$ cat src/rtl/pll_lock_supervisor.sv
`default_nettype none
// ============================================================================
//  Module      : pll_lock_supervisor
//  Description : Lock supervisor and reset sequencer for an ECP5 EHXPLLL.
//                Pulses the PLL reset and waits for a synchronized LOCK. It
//                releases the system reset only after lock has held for
//                STABLE_CYCLES. A lock timeout re-arms the PLL, and a loss of
//                lock re-asserts the system reset. Both events are counted in
//                saturating debug counters.
//  Revision    : 1.0 - initial release
// ============================================================================
module pll_lock_supervisor #(
  parameter int RST_PULSE_CYCLES = 16,
  parameter int TIMEOUT_CYCLES   = 1000000,
  parameter int STABLE_CYCLES    = 1024,
  parameter int CNT_W            = 8
) (
  input  logic             clock,
  input  logic             reset,
  input  logic             locked,
  input  logic             clear_counts,
  output logic             pll_rst,
  output logic             sys_reset,
  output logic             ready,
  output logic [CNT_W-1:0] loss_count,
  output logic [CNT_W-1:0] timeout_count
);

  localparam int MAX_AB = (RST_PULSE_CYCLES > TIMEOUT_CYCLES) ? RST_PULSE_CYCLES : TIMEOUT_CYCLES;
  localparam int MAX_P  = (MAX_AB > STABLE_CYCLES) ? MAX_AB : STABLE_CYCLES;
  localparam int CW     = $clog2(MAX_P) + 1;

  localparam logic [CW-1:0]    C_PULSE_END    = CW'(RST_PULSE_CYCLES);
  localparam logic [CW-1:0]    C_TIMEOUT_LAST = CW'(TIMEOUT_CYCLES - 1);
  localparam logic [CW-1:0]    C_STABLE_LAST  = CW'(STABLE_CYCLES - 1);
  localparam logic [CW-1:0]    C_CNT_ONE      = CW'(1);
  localparam logic [CNT_W-1:0] C_EVT_MAX      = '1;
  localparam logic [CNT_W-1:0] C_EVT_ONE      = CNT_W'(1);

  typedef enum logic [1:0] {
    ST_PLL_RESET = 2'd0,
    ST_WAIT_LOCK = 2'd1,
    ST_STABILIZE = 2'd2,
    ST_RUN       = 2'd3
  } state_t;

  state_t           state_q, state_d;
  logic [CW-1:0]    cnt_q, cnt_d;
  logic             locked_ff1_q, locked_s_q;
  logic             pll_rst_q, sys_reset_q, ready_q;
  logic [CNT_W-1:0] loss_q, timeout_q;
  logic             loss_inc, timeout_inc;

  // Two-flop synchronizer for the asynchronous PLL LOCK output.
  always_ff @(posedge clock) begin
    if (reset) begin
      locked_ff1_q <= 1'b0;
      locked_s_q   <= 1'b0;
    end else begin
      locked_ff1_q <= locked;
      locked_s_q   <= locked_ff1_q;
    end
  end

  // Next-state logic and the shared phase counter.
  // A pulse entered from reset counts from 0, so the cycles spent under
  // reset do not shorten it. A pulse entered from a timeout counts its
  // entry cycle as the first pulse cycle. Either way the pulse lasts
  // RST_PULSE_CYCLES cycles after it starts.
  always_comb begin
    state_d     = state_q;
    cnt_d       = cnt_q + C_CNT_ONE;
    loss_inc    = 1'b0;
    timeout_inc = 1'b0;
    case (state_q)
      ST_PLL_RESET: begin
        if (cnt_q == C_PULSE_END) begin
          state_d = ST_WAIT_LOCK;
          cnt_d   = '0;
        end
      end
      ST_WAIT_LOCK: begin
        if (locked_s_q) begin
          state_d = ST_STABILIZE;
          cnt_d   = '0;
        end else if (cnt_q == C_TIMEOUT_LAST) begin
          state_d     = ST_PLL_RESET;
          cnt_d       = C_CNT_ONE;
          timeout_inc = 1'b1;
        end
      end
      ST_STABILIZE: begin
        if (!locked_s_q) begin
          state_d = ST_WAIT_LOCK;
          cnt_d   = '0;
        end else if (cnt_q == C_STABLE_LAST) begin
          state_d = ST_RUN;
          cnt_d   = '0;
        end
      end
      ST_RUN: begin
        cnt_d = '0;
        if (!locked_s_q) begin
          state_d  = ST_WAIT_LOCK;
          loss_inc = 1'b1;
        end
      end
      default: begin
        state_d = ST_PLL_RESET;
        cnt_d   = '0;
      end
    endcase
  end

  // State register. The outputs are registered from the next state, so
  // sys_reset moves on the same edge as the transition that causes it.
  always_ff @(posedge clock) begin
    if (reset) begin
      state_q     <= ST_PLL_RESET;
      cnt_q       <= '0;
      pll_rst_q   <= 1'b1;
      sys_reset_q <= 1'b1;
      ready_q     <= 1'b0;
    end else begin
      state_q     <= state_d;
      cnt_q       <= cnt_d;
      pll_rst_q   <= (state_d == ST_PLL_RESET);
      sys_reset_q <= (state_d != ST_RUN);
      ready_q     <= (state_d == ST_RUN);
    end
  end

  // Saturating event counters. A clear wins over a coincident increment.
  always_ff @(posedge clock) begin
    if (reset || clear_counts) begin
      loss_q    <= '0;
      timeout_q <= '0;
    end else begin
      if (loss_inc && (loss_q != C_EVT_MAX)) begin
        loss_q <= loss_q + C_EVT_ONE;
      end
      if (timeout_inc && (timeout_q != C_EVT_MAX)) begin
        timeout_q <= timeout_q + C_EVT_ONE;
      end
    end
  end

  assign pll_rst       = pll_rst_q;
  assign sys_reset     = sys_reset_q;
  assign ready         = ready_q;
  assign loss_count    = loss_q;
  assign timeout_count = timeout_q;

endmodule
`default_nettype wire

$ cat config.mk
export PLATFORM = ihp-sg13g2
export DESIGN_NAME = pll_lock_supervisor
export DESIGN_NICKNAME = d
export VERILOG_FILES = /design/src/rtl/pll_lock_supervisor.sv
export SDC_FILE = /design/constraint.sdc
export NUM_CORES = 1
export LEC_CHECK = 0
export BUFFER_PORTS_ARGS = -buffer_cell sg13g2_buf_2
export CAP_MARGIN = 20
export CORE_UTILIZATION = 63
export CTS_CLUSTER_SIZE = 6
export DETAILED_ROUTE_END_ITERATION = 16
export PLACE_DENSITY = 0.87
export SLEW_MARGIN = 20
export SYNTH_ARGS = -nofsm -noshare
export SYNTH_HDL_FRONTEND = slang
export SYNTH_SLANG_ARGS = --single-unit
$ cat constraint.sdc
create_clock -name clock -period 1.8 [get_ports clock]
set_input_delay 0.27 -clock clock [delete_from_list [all_inputs] [get_ports clock]]
set_output_delay 0.27 -clock clock [all_outputs]
set_load 0.02 [all_outputs]
$ cat ihp-sg13g2_excerpts/config.mk
# From ihp-sg13g2/config.mk (excerpt)
# The design's config.mk overrides what is set with ?=.
export DONT_USE_CELLS += \
sg13g2_lgcp_1 \
sg13g2_sighold \
sg13g2_slgcp_1 \
sg13g2_dfrbp_2
export IO_PLACER_V ?= Metal2
export IO_PLACER_H ?= Metal3
export CORE_MARGIN ?= 17.5
export PLACE_DENSITY ?= 0.65
export MIN_ROUTING_LAYER    ?= Metal2
export MAX_ROUTING_LAYER    ?= Metal5
$ cat ihp-sg13g2_excerpts/tech.lef
# From ihp-sg13g2/lef/sg13g2_tech.lef (excerpt)
LAYER Metal1
  TYPE ROUTING ;
  DIRECTION HORIZONTAL ;
  PITCH 0.42 ;
  WIDTH 0.16 ;
END Metal1
LAYER Metal2
  TYPE ROUTING ;
  DIRECTION VERTICAL ;
  PITCH 0.48 ;
  WIDTH 0.20 ;
END Metal2
LAYER Metal3
  TYPE ROUTING ;
  DIRECTION HORIZONTAL ;
  PITCH 0.42 ;
  WIDTH 0.20 ;
END Metal3
LAYER Metal4
  TYPE ROUTING ;
  DIRECTION VERTICAL ;
  PITCH 0.48 ;
  WIDTH 0.20 ;
END Metal4
LAYER Metal5
  TYPE ROUTING ;
  DIRECTION HORIZONTAL ;
  PITCH 0.42 ;
  WIDTH 0.20 ;
END Metal5
# From ihp-sg13g2/lef/sg13g2_stdcell.lef (excerpt)
SITE CoreSite
  CLASS CORE ;
  SIZE 0.48 BY 3.78 ;
END CoreSite
$ cat ihp-sg13g2_excerpts/setRC.tcl
# From ihp-sg13g2/setRC.tcl (excerpt)
# kohm/um and pF/um, for estimates until the routed wires are extracted.
set_layer_rc -layer Metal2 -resistance 2.53519E-03 -capacitance 1.69121E-04
set_layer_rc -layer Metal3 -resistance 1.54329E-03 -capacitance 1.82832E-04
set_layer_rc -layer Metal4 -resistance 6.31424E-04 -capacitance 1.66454E-04
set_layer_rc -layer Metal5 -resistance 6.84051E-04 -capacitance 8.57431E-05
set_wire_rc -signal -resistance 2.07259E-03 -capacitance 1.73072E-04
set_wire_rc -clock -resistance 2.48603E-03 -capacitance 1.44812E-04
$ cat ihp-sg13g2_excerpts/cells.lib
/* Excerpt of the cell library that the flow read, with its values unchanged. It holds, for a
   selection of cell families, the type with the most total area after synthesis of run 1. Some
   cells of the worst setup path after synthesis of run 1 are included. Delay tables are given for
   some arcs of that path. Everything else is left out. */
/* ihp-sg13g2/lib/sg13g2_stdcell_typ_1p20V_25C.lib */
library (sg13g2_stdcell_typ_1p20V_25C) {
  delay_model : table_lookup;
  capacitive_load_unit (1,pf);
  leakage_power_unit : "1pW";
  time_unit : "1ns";
  voltage_unit : "1V";
  nom_temperature : 25;
  nom_voltage : 1.2;
  operating_conditions (sg13g2_stdcell_typ_1p20V_25C) {
    process : 1;
    temperature : 25;
    voltage : 1.2;
  }
  lu_table_template (TIMING_DELAY_7x7ds1) {
    variable_1 : input_net_transition;
    variable_2 : total_output_net_capacitance;
  }
  cell (sg13g2_and4_1) {
    area : 14.5152;
    cell_leakage_power : 151.909;
    pin (X) {
      direction : "output";
      function : "(A*B*C*D)";
      max_capacitance : 0.3;
      timing () {
        related_pin : "C";
        timing_sense : positive_unate;
        timing_type : combinational;
        cell_rise (TIMING_DELAY_7x7ds1) {
          index_1 ("0.0186, 0.0966, 0.174, 0.3294, 0.6408, 1.263, 2.5074");
          index_2 ("0.001, 0.0234, 0.039, 0.0648, 0.108, 0.18, 0.3");
          values ( \
            "0.135677, 0.218892, 0.264012, 0.336482, 0.456441, 0.65585, 0.988265", \
            "0.163985, 0.247489, 0.292928, 0.36531, 0.48539, 0.684994, 1.01794", \
            "0.185561, 0.270213, 0.315775, 0.388469, 0.508559, 0.708161, 1.04128", \
            "0.219531, 0.307341, 0.353256, 0.42628, 0.546785, 0.74646, 1.07889", \
            "0.270197, 0.363509, 0.410133, 0.483019, 0.603446, 0.803371, 1.13614", \
            "0.337828, 0.445484, 0.495133, 0.56716, 0.688023, 0.887675, 1.21953", \
            "0.431613, 0.562597, 0.6174, 0.694354, 0.817206, 1.01706, 1.35046" \
          );
        }
      }
    }
    pin (A) {
      direction : "input";
      capacitance : 0.00236977;
    }
    pin (B) {
      direction : "input";
      capacitance : 0.00249579;
    }
    pin (C) {
      direction : "input";
      capacitance : 0.00249119;
    }
    pin (D) {
      direction : "input";
      capacitance : 0.00249915;
    }
  }
  cell (sg13g2_dfrbpq_1) {
    area : 48.9888;
    cell_leakage_power : 510.516;
    pin (Q) {
      direction : "output";
      function : "IQ";
      max_capacitance : 0.3;
      timing () {
        related_pin : "CLK";
        timing_sense : non_unate;
        timing_type : rising_edge;
        cell_rise (TIMING_DELAY_7x7ds1) {
          index_1 ("0.0186, 0.0966, 0.174, 0.3294, 0.6408, 1.263, 2.5074");
          index_2 ("0.001, 0.0234, 0.039, 0.0648, 0.108, 0.18, 0.3");
          values ( \
            "0.156312, 0.221556, 0.264872, 0.336742, 0.456284, 0.655461, 0.98727", \
            "0.193883, 0.259702, 0.303134, 0.374646, 0.494267, 0.693571, 1.02603", \
            "0.219552, 0.28525, 0.328671, 0.400172, 0.519756, 0.718981, 1.05283", \
            "0.258003, 0.323679, 0.367198, 0.438686, 0.558207, 0.75734, 1.0894", \
            "0.313349, 0.378983, 0.422406, 0.494019, 0.613563, 0.812697, 1.14462", \
            "0.389671, 0.455303, 0.498808, 0.570266, 0.689911, 0.889149, 1.22102", \
            "0.492522, 0.55849, 0.601935, 0.673454, 0.793027, 0.992345, 1.32417" \
          );
        }
      }
    }
    pin (CLK) {
      direction : "input";
      capacitance : 0.00276968;
    }
    pin (D) {
      direction : "input";
      capacitance : 0.00141962;
    }
    pin (RESET_B) {
      direction : "input";
      capacitance : 0.00508666;
    }
    ff (IQ,IQN) {
      clear : "RESET_B'";
      clocked_on : "CLK";
      next_state : "D";
    }
  }
  cell (sg13g2_nor2_1) {
    area : 7.2576;
    cell_leakage_power : 82.9235;
    pin (Y) {
      direction : "output";
      function : "!(A+B)";
      max_capacitance : 0.3;
    }
    pin (A) {
      direction : "input";
      capacitance : 0.00304068;
    }
    pin (B) {
      direction : "input";
      capacitance : 0.00291906;
    }
  }
  cell (sg13g2_xor2_1) {
    area : 14.5152;
    cell_leakage_power : 184.817;
    pin (X) {
      direction : "output";
      function : "(A^B)";
      max_capacitance : 0.3;
    }
    pin (A) {
      direction : "input";
      capacitance : 0.00574527;
    }
    pin (B) {
      direction : "input";
      capacitance : 0.00513561;
    }
  }
}
Use of the excerpt's cells after synthesis of run 1
{"lib_cell": "dfrbpq_1", "count": 44, "total_area_um2": 2155.5}
{"lib_cell": "nor2_1", "count": 38, "total_area_um2": 275.8}
{"lib_cell": "xor2_1", "count": 13, "total_area_um2": 188.7}
{"lib_cell": "and4_1", "count": 10, "total_area_um2": 145.2}
{"lib_cell": "other types (23)", "count": 132, "total_area_um2": 1339.0}
{"lib_cell": "all cells", "count": 237, "total_area_um2": 4104.2}

Cell delays on the worst setup path before layout of run 1
OpenSTA, ideal clock, no wires.
{"block": "synth_launch", "kind": "reg2reg", "launch_clk_at_ns": 0.0000}
{"lib_cell": "dfrbpq_1", "pins": "CLK -> Q", "edge_in_out": "rise -> rise", "in_slew_ns": 0.0000, "load_cap_pF": 0.0226, "cell_delay_ns": 0.2100, "out_arrival_ns": 0.2100}
{"lib_cell": "and4_1", "pins": "B -> X", "edge_in_out": "rise -> rise", "in_slew_ns": 0.0999, "load_cap_pF": 0.0087, "cell_delay_ns": 0.1868, "out_arrival_ns": 0.3968}
{"lib_cell": "buf_8", "pins": "A -> X", "edge_in_out": "rise -> rise", "in_slew_ns": 0.0612, "load_cap_pF": 0.0190, "cell_delay_ns": 0.0836, "out_arrival_ns": 0.4804}
{"lib_cell": "and4_2", "pins": "B -> X", "edge_in_out": "rise -> rise", "in_slew_ns": 0.0250, "load_cap_pF": 0.0119, "cell_delay_ns": 0.1820, "out_arrival_ns": 0.6624}
{"lib_cell": "and4_1", "pins": "B -> X", "edge_in_out": "rise -> rise", "in_slew_ns": 0.0609, "load_cap_pF": 0.0039, "cell_delay_ns": 0.1542, "out_arrival_ns": 0.8166}
{"lib_cell": "buf_4", "pins": "A -> X", "edge_in_out": "rise -> rise", "in_slew_ns": 0.0447, "load_cap_pF": 0.0228, "cell_delay_ns": 0.1027, "out_arrival_ns": 0.9193}
{"lib_cell": "and4_1", "pins": "C -> X", "edge_in_out": "rise -> rise", "in_slew_ns": 0.0407, "load_cap_pF": 0.0030, "cell_delay_ns": 0.1510, "out_arrival_ns": 1.0704}
{"lib_cell": "nor3_1", "pins": "C -> Y", "edge_in_out": "rise -> fall", "in_slew_ns": 0.0405, "load_cap_pF": 0.0014, "cell_delay_ns": 0.0316, "out_arrival_ns": 1.1019}
{"block": "synth_capture", "arrival_ns": 1.1019, "required_ns": 1.6769, "path_slack_ns": 0.5750}

==> impl_metrics.yaml, run 1 <==
cts:
  clock-sinks: 44
  tritoncts: "done"
  root_buffer: "buf_4"
  cts_setup_buffers: 0
  cts_made_buffers: 9
  clkTransAtPathRegs_ns: 0.04
  post_cts_resized: 0
  clk_latency_ns: 0.22
  holdBufCountCts: 0
  clockBufferDepth: 2
  htreeDepth: 3
run_status:
  status: "finished, final reports clean"
sta:
  drv_fanout: 0
  min_period_ns: 1.55
  hold_violations: 0
  fin_crit_sh_pct: 86.3
  fin_ws_ns: 0.246
  timing.fmax_ghz: 0.643
  slew_viol_final: 0
  setup_violations: 0
  hold_ws_ns: 0.197
  fin_tns_setup_ns: 0
  maxSlewHeadroom_pct: 83.0
  clock_skew_ns: 0.00272
  rsz0062_at_grt: "no"
  tightest_slew_ns: 0.426
final_layout:
  fill_cells: 273
  final_cells: 312
  areaGrowthSynthToFinish_pct: 14.9
  nNetsFinal: 314
  regArea_um2: 2160
  final_layout_size_suffix_gt1_share_pct: 11.2
  n_antenna_cell: 0
  multi_input_area_um2: 1830
detailed_routing:
  vias: 1789
  wirelength_mm: 6.45
  drc: 0
  drt_iter0_drc: 125
  ant_nets: 0
  via_per_inst: 5.73
  wl_per_cell_um: 20.7
  dr.pass1.iters: 4
placed_design:
  gp_congestion: 0.483
  dp_cells: 299
  port_buffers: 22
  hpwl_mm: 4.88
  preCtsSetupSlack_ns: 0.289
floorplan:
  dieArea_um2: 13400
  tap_cells: 0
  fp-row-count: 20
  io-pin-count: 23
  core_um2: 6060
  die_w_um: 116
  floorplan.initialDensity_pct: 67.7
  die_h_um: 116
worst_setup_path:
  critPathArrivalTime_ns: 1.65
  critPathKind: "flip-flop to flip-flop"
  cp.required_ns: 1.90
  cp-start-kind: "flip-flop"
  crit_fanout: 8
  cp-end-kind: "flip-flop"
logic_synthesis:
  synth_cells: 237
  yosys_warnings: 1
  yosysTopAreaCellShare_pct: 52.5
  syn_area_um2: 4100
  post_synth.cell_area_avg_um2: 17.3
  yosysUniqueCellTypes: 27
  seq_area_frac_synth_pct: 52.5
  synth_area_leader_cell: "dfrbpq_1"
  ys.flop_type: "dfrbpq_1"
  ys_top_cells_by_count: "dfrbpq_1 (44), nor2_1 (38), nand2_1 (19)"
  synth_most_common_cell: "dfrbpq_1"
  synth.area.top_cells: "dfrbpq_1 (53%), nor2_1 (6.7%), xor2_1 (4.6%), xnor2_1 (4.2%), and4_1 (3.5%)"
  synth-seq-cells: 44
pwr:
  power_mw: 1.77
  p_leak_nw: 101
  ir_worst_vdd_mv: 3.27
  swShare_pct: 13.9
  seq_power_share_pct: 75.0
  intPower_mw: 1.52
  power_switching_mw: 0.246
  share_comb_of_total_power_pct: 2.2
  p_per_area_nw_per_um2: 375
  pwr-share-clk_pct: 22.8
grt:
  use_metal4_pct: 0
  grt_max_degree: 9
  metal2_usage_pct: 18.5
  grt_pass1_vias: 1810
  grt-ovfl-total: 0
  use_metal3_pct: 9.92
  grtUsageTotal_pct: 6.82
  antenna_found_initial: 0
  grt_pass1_wl_mm: 10.4
  busiest_layer: "Metal2"
job:
  maxCapViolCount: 0
hold_path:
  hold_path_class: "primary input to flip-flop"
sequential cells by signal (all words and copies together), names as in the netlist:
| register | flops |
|---|---|
| ready | 1 |
| pll_rst | 1 |
| sys_reset | 1 |
| cnt_q | 21 |
| state_q | 2 |
| locked_ff1_q | 1 |
| timeout_count | 8 |
| loss_count | 8 |
| locked_s_q | 1 |
cells in the final DEF (no fill, tap or decap), drive strengths merged, types with 11 or more instances in the layout:
| master | netlist | layout |
|---|---|---|
| dfrbpq | 44 | 44 |
| tiehi | 1 | 44 |
| nor2 | 38 | 38 |
| buf | 7 | 35 |
| nand2 | 19 | 19 |
| xor2 | 13 | 13 |
| xnor2 | 12 | 12 |
| nand4 | 12 | 12 |
| nor3 | 12 | 12 |
| a21oi | 12 | 12 |
| and4 | 11 | 11 |
path summary, 6_finish.rpt:
path	from	endpoint	slack, ns	cells past startpoint
max	cnt_q[0]	timeout_count[2]	0.25	5
min	locked	locked_ff1_q	0.20	2
max reg2reg	cnt_q[0]	timeout_count[2]	0.25	5
min reg2reg	locked_ff1_q	locked_s_q	0.28	1
power groups by stage:
stage / registers (mW) / logic [mW] / clock network [mW]
final: 1.33 / 0.0390 / 0.403
after floorplan: 1.34 / 0.0280 / 0
after detailed placement: 1.34 / 0.0366 / 0
after global routing: 1.33 / 0.0451 / 0.460
after global placement: 1.34 / 0.0356 / 0
after CTS: 1.33 / 0.0368 / 0.417
area by class of cell:
cell class                      instances  area share (%)
Clock inverter                          4           0.462
Timing Repair Buffer                   26            4.85
Clock buffer                            9            2.77
Tie cell                               44            6.77
Multi-Input combinational cell        179            38.7
Sequential cell                        44            45.7
Inverter                                6           0.693
critical path: stages (launching register included):
cell      delay (ns)
dfrbpq_1        0.26
and4_1          0.26
and4_2          0.23
nand4_1         0.37
or3_1           0.24
a21oi_1         0.08
kinds of logic after synthesis:
| family | Yosys count | share of synthesized area, % |
|---|---|---|
| other | 1 | 0.177 |
| DFF | 44 | 52.5 |
| xor gates and xnor gates | 25 | 8.84 |
| AOI/OAI and AO/OA | 22 | 5.04 |
| buffers and inverters | 13 | 2.79 |
| and+or+nand+nor | 132 | 30.6 |
through the flow:
stage	utilization (%)	instance area [um^2]
after CTS	77.8	4720
after global routing	77.8	4720
after floorplan	-	4420
after global placement	75.3	4560
final	77.8	4720
after detailed placement	75.3	4560
routing by layer:
layer / up-vias / wire length, um
Metal1: 964 / -
Metal2: 780 / 3530
Metal3: 43 / 2660
Metal4: 2 / 241
Metal5: - / 19
No activity file was read; power rests on OpenSTA's default activity.
==> run 2, diff against run 1 <==
--- a/config.mk
+++ b/config.mk
@@ -7,10 +7,9 @@
 export LEC_CHECK = 0
 export BUFFER_PORTS_ARGS = -buffer_cell sg13g2_buf_2
 export CAP_MARGIN = 20
-export CORE_UTILIZATION = 63
+export CORE_UTILIZATION = 40
 export CTS_CLUSTER_SIZE = 6
 export DETAILED_ROUTE_END_ITERATION = 16
-export PLACE_DENSITY = 0.87
 export SLEW_MARGIN = 20
 export SYNTH_ARGS = -nofsm -noshare
 export SYNTH_HDL_FRONTEND = slang
==> run 2 against run 1 <==
Design area stayed put. Routed wire length fell by 6.4%. Count of clock-buffer cells in the layout unchanged. Critical path type unchanged. Highest routed layer is now Metal4.
==> impl_metrics.yaml, run 2 (synthesis gave the netlist of run 1 again) <==
run_status:
  status: "finished, final reports clean"
cts:
  root_buffer: "buf_4"
  cts_setup_buffers: 0
  clk_latency_ns: 0.23
  clockBufferDepth: 2
  cts_made_buffers: 9
  holdBufCountCts: 0
  post_cts_resized: 0
  clkTransAtPathRegs_ns: 0.04
  htreeDepth: 3
  clock-sinks: 44
  tritoncts: "done"
floorplan:
  fp-row-count: 26
  die_w_um: 136
  die_h_um: 136
  io-pin-count: 23
  floorplan.initialDensity_pct: 41.4
  tap_cells: 0
  dieArea_um2: 18600
  core_um2: 9910
pwr:
  p_per_area_nw_per_um2: 375
  p_leak_nw: 336
  power_mw: 1.77
  ir_worst_vdd_mv: 3.43
sta:
  min_period_ns: 1.49
  timing.fmax_ghz: 0.670
  setup_violations: 0
  rsz0062_at_grt: "no"
  fin_tns_setup_ns: 0
  clock_skew_ns: 0.00547
  maxSlewHeadroom_pct: 83.6
  hold_violations: 0
  fin_crit_sh_pct: 82.9
  slew_viol_final: 0
  drv_fanout: 0
  tightest_slew_ns: 0.411
grt:
  grtUsageTotal_pct: 4.93
  antenna_found_initial: 0
  grt_pass1_vias: 1806
  grt_max_degree: 9
  grt_pass1_wl_mm: 10.2
  grt-ovfl-total: 0
final_layout:
  nNetsFinal: 314
  n_antenna_cell: 0
  regMostFlops: "cnt_q"
  final_layout_size_suffix_gt1_share_pct: 11.2
  final_cell_mix: "dfrbpq_1 (44), tiehi (44), nor2_1 (38)"
  areaGrowthSynthToFinish_pct: 14.9
  largest_reg_flops: 21
detailed_routing:
  dr_wl_metal4_um: 105
  drc: 0
  wirelength_mm: 6.04
  wl_per_cell_um: 19.3
  wl_metal3_mm: 2.60
  drt_iter0_drc: 72
  metal2_length_mm: 3.33
  via_per_inst: 5.47
  dr.pass1.iters: 4
  vias: 1708
  ant_nets: 0
  top_layer: "Metal4"
worst_setup_path:
  critPathKind: "flip-flop to flip-flop"
  r2r_cells: 5
  critPathArrivalTime_ns: 1.60
  cp-start-kind: "flip-flop"
  cp-end-kind: "flip-flop"
  crit_fanout: 8
  cp.required_ns: 1.90
hold_path:
  hold_path_class: "primary input to flip-flop"
  min_path_cells: 2
placed_design:
  hpwl_mm: 4.57
  gp_congestion: 0.436
  port_buffers: 22
job:
  maxCapViolCount: 0
run 2: where the power goes:
part           internal [mW]  switching [mW]
Combinational         0.0112          0.0256
Sequential              1.32         0.00579
Clock                  0.190           0.216
Total                   1.52           0.248
run 2: critical path, stage by stage (launching register included):
cell and delay, ns:
dfrbpq_1 0.25, and4_1 0.25, and4_2 0.23, nand4_1 0.34
or3_1 0.23, a21oi_1 0.07
run 2: final cells by class:
type	count	area [um^2]
clock buffers	9	131
clock inverters	4	21.8
fillers	604	5190
inverters	6	32.7
multi-input cells	179	1830
flip-flops and latches	44	2160
tie cells	44	319
repair buffers	26	229
run 2: worst paths after layout:
kind | endpoint | slack (ns) | startpoint
worst min-delay path | locked_ff1_q | 0.20 | locked
worst max-delay path | timeout_count[2] | 0.31 | cnt_q[0]
worst max register to register | timeout_count[2] | 0.31 | cnt_q[0]
worst min register to register | locked_s_q | 0.27 | locked_ff1_q
run 2: routing by layer:
layer	global-route usage, %	vias to the layer above
Metal5	0	-
Metal4	0	0
Metal3	7.72	24
Metal2	12.6	724
Metal1	-	960
run 2: through the flow:
step	worst slack (ns)	util, %	instance area (um^2)	std cells	hold slack, ns
finish	0.308	47.6	4720	312	0.198
global route	0.196	47.6	4720	312	0.176
CTS	0.311	47.6	4720	312	0.185
detailed placement	0.332	46.1	4560	299	0.257
global placement	0.370	46.1	4560	299	0.252
floorplan	0.575	-	4420	280	0.246
==> run 3, diff against run 2 <==
--- a/config.mk
+++ b/config.mk
@@ -5,6 +5,7 @@
 export SDC_FILE = /design/constraint.sdc
 export NUM_CORES = 1
 export LEC_CHECK = 0
+export ABC_AREA = 1
 export BUFFER_PORTS_ARGS = -buffer_cell sg13g2_buf_2
 export CAP_MARGIN = 20
 export CORE_UTILIZATION = 40
==> constraint.sdc (replaced) <==
create_clock -name clock -period 1.4 [get_ports clock]
set_input_delay 0.21 -clock clock [delete_from_list [all_inputs] [get_ports clock]]
set_output_delay 0.21 -clock clock [all_outputs]
set_load 0.02 [all_outputs]
==> run 3 against run 2 <==
Via count grew 13%. Count of clock-buffer cells in the layout unchanged. The run now ends with setup timing unresolved. Routed wire length is 7.6% higher. Critical path type unchanged. Clock skew about the same. Critical path depth up 5. First-iteration DRC count grew 69%.
==> impl_metrics.yaml, run 3 <==
sta:
  fin_crit_sh_pct: 103
  min_period_ns: 1.44
  hold_ws_ns: 0.128
  fin_tns_setup_ns: -0.0946
  timing.fmax_ghz: 0.696
  rsz0062_at_grt: "yes"
  tightest_slew_ns: 0.199
  setup_violations: 5
  clock_skew_ns: 0.00515
  slew_viol_final: 0
  drv_fanout: 0
  hold_violations: 0
  maxSlewHeadroom_pct: 92.1
  fin_ws_ns: -0.0372
worst_setup_path:
  cp-end-kind: "flip-flop"
  timing.rr.end: "cnt_q[18]"
  cp.required_ns: 1.51
  critPathKind: "flip-flop to flip-flop"
  r2r_setup_slack_ns: -0.04
  critical-path-top-delay-family: "simple AND/OR/NAND/NOR gates"
  crit_fanout: 3
  slowest_stage: "dfrbpq_2"
  cp_num_buf_inv: 1
  path_common_cell: "nor3_2"
  path_cells: "nand3_1, nor3_2, nand4_1, nor3_2, nand4_1, buf_2, nor3_2, nand3_1, nand2_1, nor2b_2"
  cp-start-kind: "flip-flop"
  critPathArrivalTime_ns: 1.55
  regToRegStartpoint: "cnt_q[1]"
  cp_slowest_stage_delay_ns: 0.20
  r2r_cells: 10
final_layout:
  fill_cells: 542
  areaGrowthSynthToFinish_pct: 33.9
  final_cells: 390
  final_layout_size_suffix_gt1_share_pct: 26.7
  largest_reg_flops: 21
  fin_area_um2: 5200
  final_util_pct: 56.2
  mostFrequentLayoutCell: "buf_1"
  n_antenna_cell: 0
  nNetsFinal: 392
  regMostFlops: "cnt_q"
  final_cell_mix: "buf_1 (48), tiehi (44), inv_1 (40)"
pwr:
  intPower_mw: 1.96
  power_mw: 2.28
  p_leak_nw: 269
  pwr-share-clk_pct: 23.1
  power_switching_mw: 0.322
  seq_power_share_pct: 74.7
  p_per_area_nw_per_um2: 438
  ir_worst_vdd_mv: 3.35
  swShare_pct: 14.1
  share_comb_of_total_power_pct: 2.2
detailed_routing:
  drt_iter0_drc: 122
  vias: 1937
  dr.pass1.iters: 4
  wirelength_mm: 6.50
  ant_nets: 0
  via_per_inst: 4.97
  drc: 0
  wl_per_cell_um: 16.7
floorplan:
  core_um2: 9250
  die_h_um: 134
  io-pin-count: 23
  floorplan.initialDensity_pct: 42.0
  tap_cells: 0
  die_w_um: 134
  fp-row-count: 25
  dieArea_um2: 17800
placed_design:
  place_area_um2: 4610
  port_buffers: 22
  preCtsSetupSlack_ns: -0.0693
  dp_cells: 354
  hpwl_mm: 4.74
  gp_congestion: 0.444
cts:
  clk_latency_ns: 0.23
  clkTransAtPathRegs_ns: 0.05
  htreeDepth: 3
  holdBufCountCts: 0
  tritoncts: "done"
  cts_made_buffers: 9
  clock-sinks: 44
  root_buffer: "buf_4"
  clockBufferDepth: 2
run_status:
  status: "finished, violations left"
  violations: "setup timing"
logic_synthesis:
  ys_top_cells_by_count: "inv_1 (47), nor2_1 (45), dfrbpq_1 (44)"
  yosysTopAreaCellShare_pct: 55.5
  yosys_warnings: 1
  synth_cells: 259
  synth.area.top_cells: "dfrbpq_1 (56%), nor2_1 (8.4%), nor3_1 (7.9%), inv_1 (6.6%), nand2_1 (5.2%)"
  synth_area_leader_cell: "dfrbpq_1"
  yosysUniqueCellTypes: 19
  syn_area_um2: 3880
  synth-seq-cells: 44
  synth_most_common_cell: "inv_1"
  post_synth.cell_area_avg_um2: 15.0
  ys.flop_type: "dfrbpq_1"
  seq_area_frac_synth_pct: 55.5
hold_path:
  min_path_cells: 2
  hp-start: "locked"
  hold_path_class: "primary input to flip-flop"
  hold-path-endpoint: "locked_ff1_q"
grt:
  grt_pass1_vias: 1941
  grtUsageTotal_pct: 5.19
  grt-ovfl-total: 0
  antenna_found_initial: 0
  grt_pass1_wl_mm: 10.5
  grt_max_degree: 9
job:
  maxCapViolCount: 0
==> run 3: how the worst max path moves through the flow <==
stage,from,end,slack [ns],cells past startpoint
detailed placement,cnt_q[2],cnt_q[18],-0.07,10
CTS,cnt_q[1],cnt_q[17],-0.03,9
global route,cnt_q[1],cnt_q[19],-0.18,9
floorplan,cnt_q[2],cnt_q[18],-0.007,9
finish,cnt_q[1],cnt_q[18],-0.04,10
global placement,cnt_q[1],cnt_q[19],-0.02,10
==> run 3: layer usage <==
metal   part of all wire (%)  routed length [um]  track usage [%]
Metal3                    41                2680             8.10
Metal4                   2.0                 131                0
Metal5                     0                   0                0
Metal2                    57                3690             13.3
==> run 3: cells by family (layout without fill, tap and decap cells) <==
| kind of cell | Yosys count | count (layout) | synth area share [%] |
|---|---|---|---|
| and+or+nand+nor | 150 | 150 | 33.7 |
| buffers and inverters | 49 | 137 | 6.96 |
| DFF | 44 | 44 | 55.5 |
| AOI/OAI and AO/OA | 14 | 14 | 3.27 |
| other | 1 | 44 | 0.187 |
| xor gates and xnor gates | 1 | 1 | 0.374 |
==> run 3: final cells by class <==
class,instances,area (um^2),share of cell area [%]
multi-input combinational,165,1650,31.8
clock inverter,4,21.8,0.419
tie,44,319,6.14
inverter,47,276,5.31
timing repair buffer,77,626,12.0
clock buffer,9,131,2.51
sequential,44,2170,41.7
==> run 3: power groups by stage <==
| stage | logic (mW) | clock network (mW) | registers (mW) |
|---|---|---|---|
| 5_1_grt | 0.0582 | 0.600 | 1.70 |
| 2_1_floorplan | 0.0317 | 0 | 1.72 |
| 3_3_place_gp | 0.0451 | 0 | 1.72 |
| 3_5_place_dp | 0.0451 | 0 | 1.72 |
| 4_1_cts | 0.0457 | 0.551 | 1.70 |
| 6_report | 0.0502 | 0.526 | 1.70 |
==> run 3: worst register-to-register path, stage delays in order, from the launching register on <==
cell      delay [ns]
dfrbpq_2        0.20
nand3_1         0.12
nor3_2          0.12
nand4_1         0.17
nor3_2          0.12
nand4_1         0.10
buf_2           0.11
nor3_2          0.12
nand3_1         0.12
nand2_1         0.05
nor2b_2         0.09
==> run 3: what timing repair did <==
action | 4_1_cts | 5_1_grt
resized for setup | 8 | 59
setup endpoints to repair | 8 | 25
pin swaps | 7 | 19
setup buffers | 8 | 16
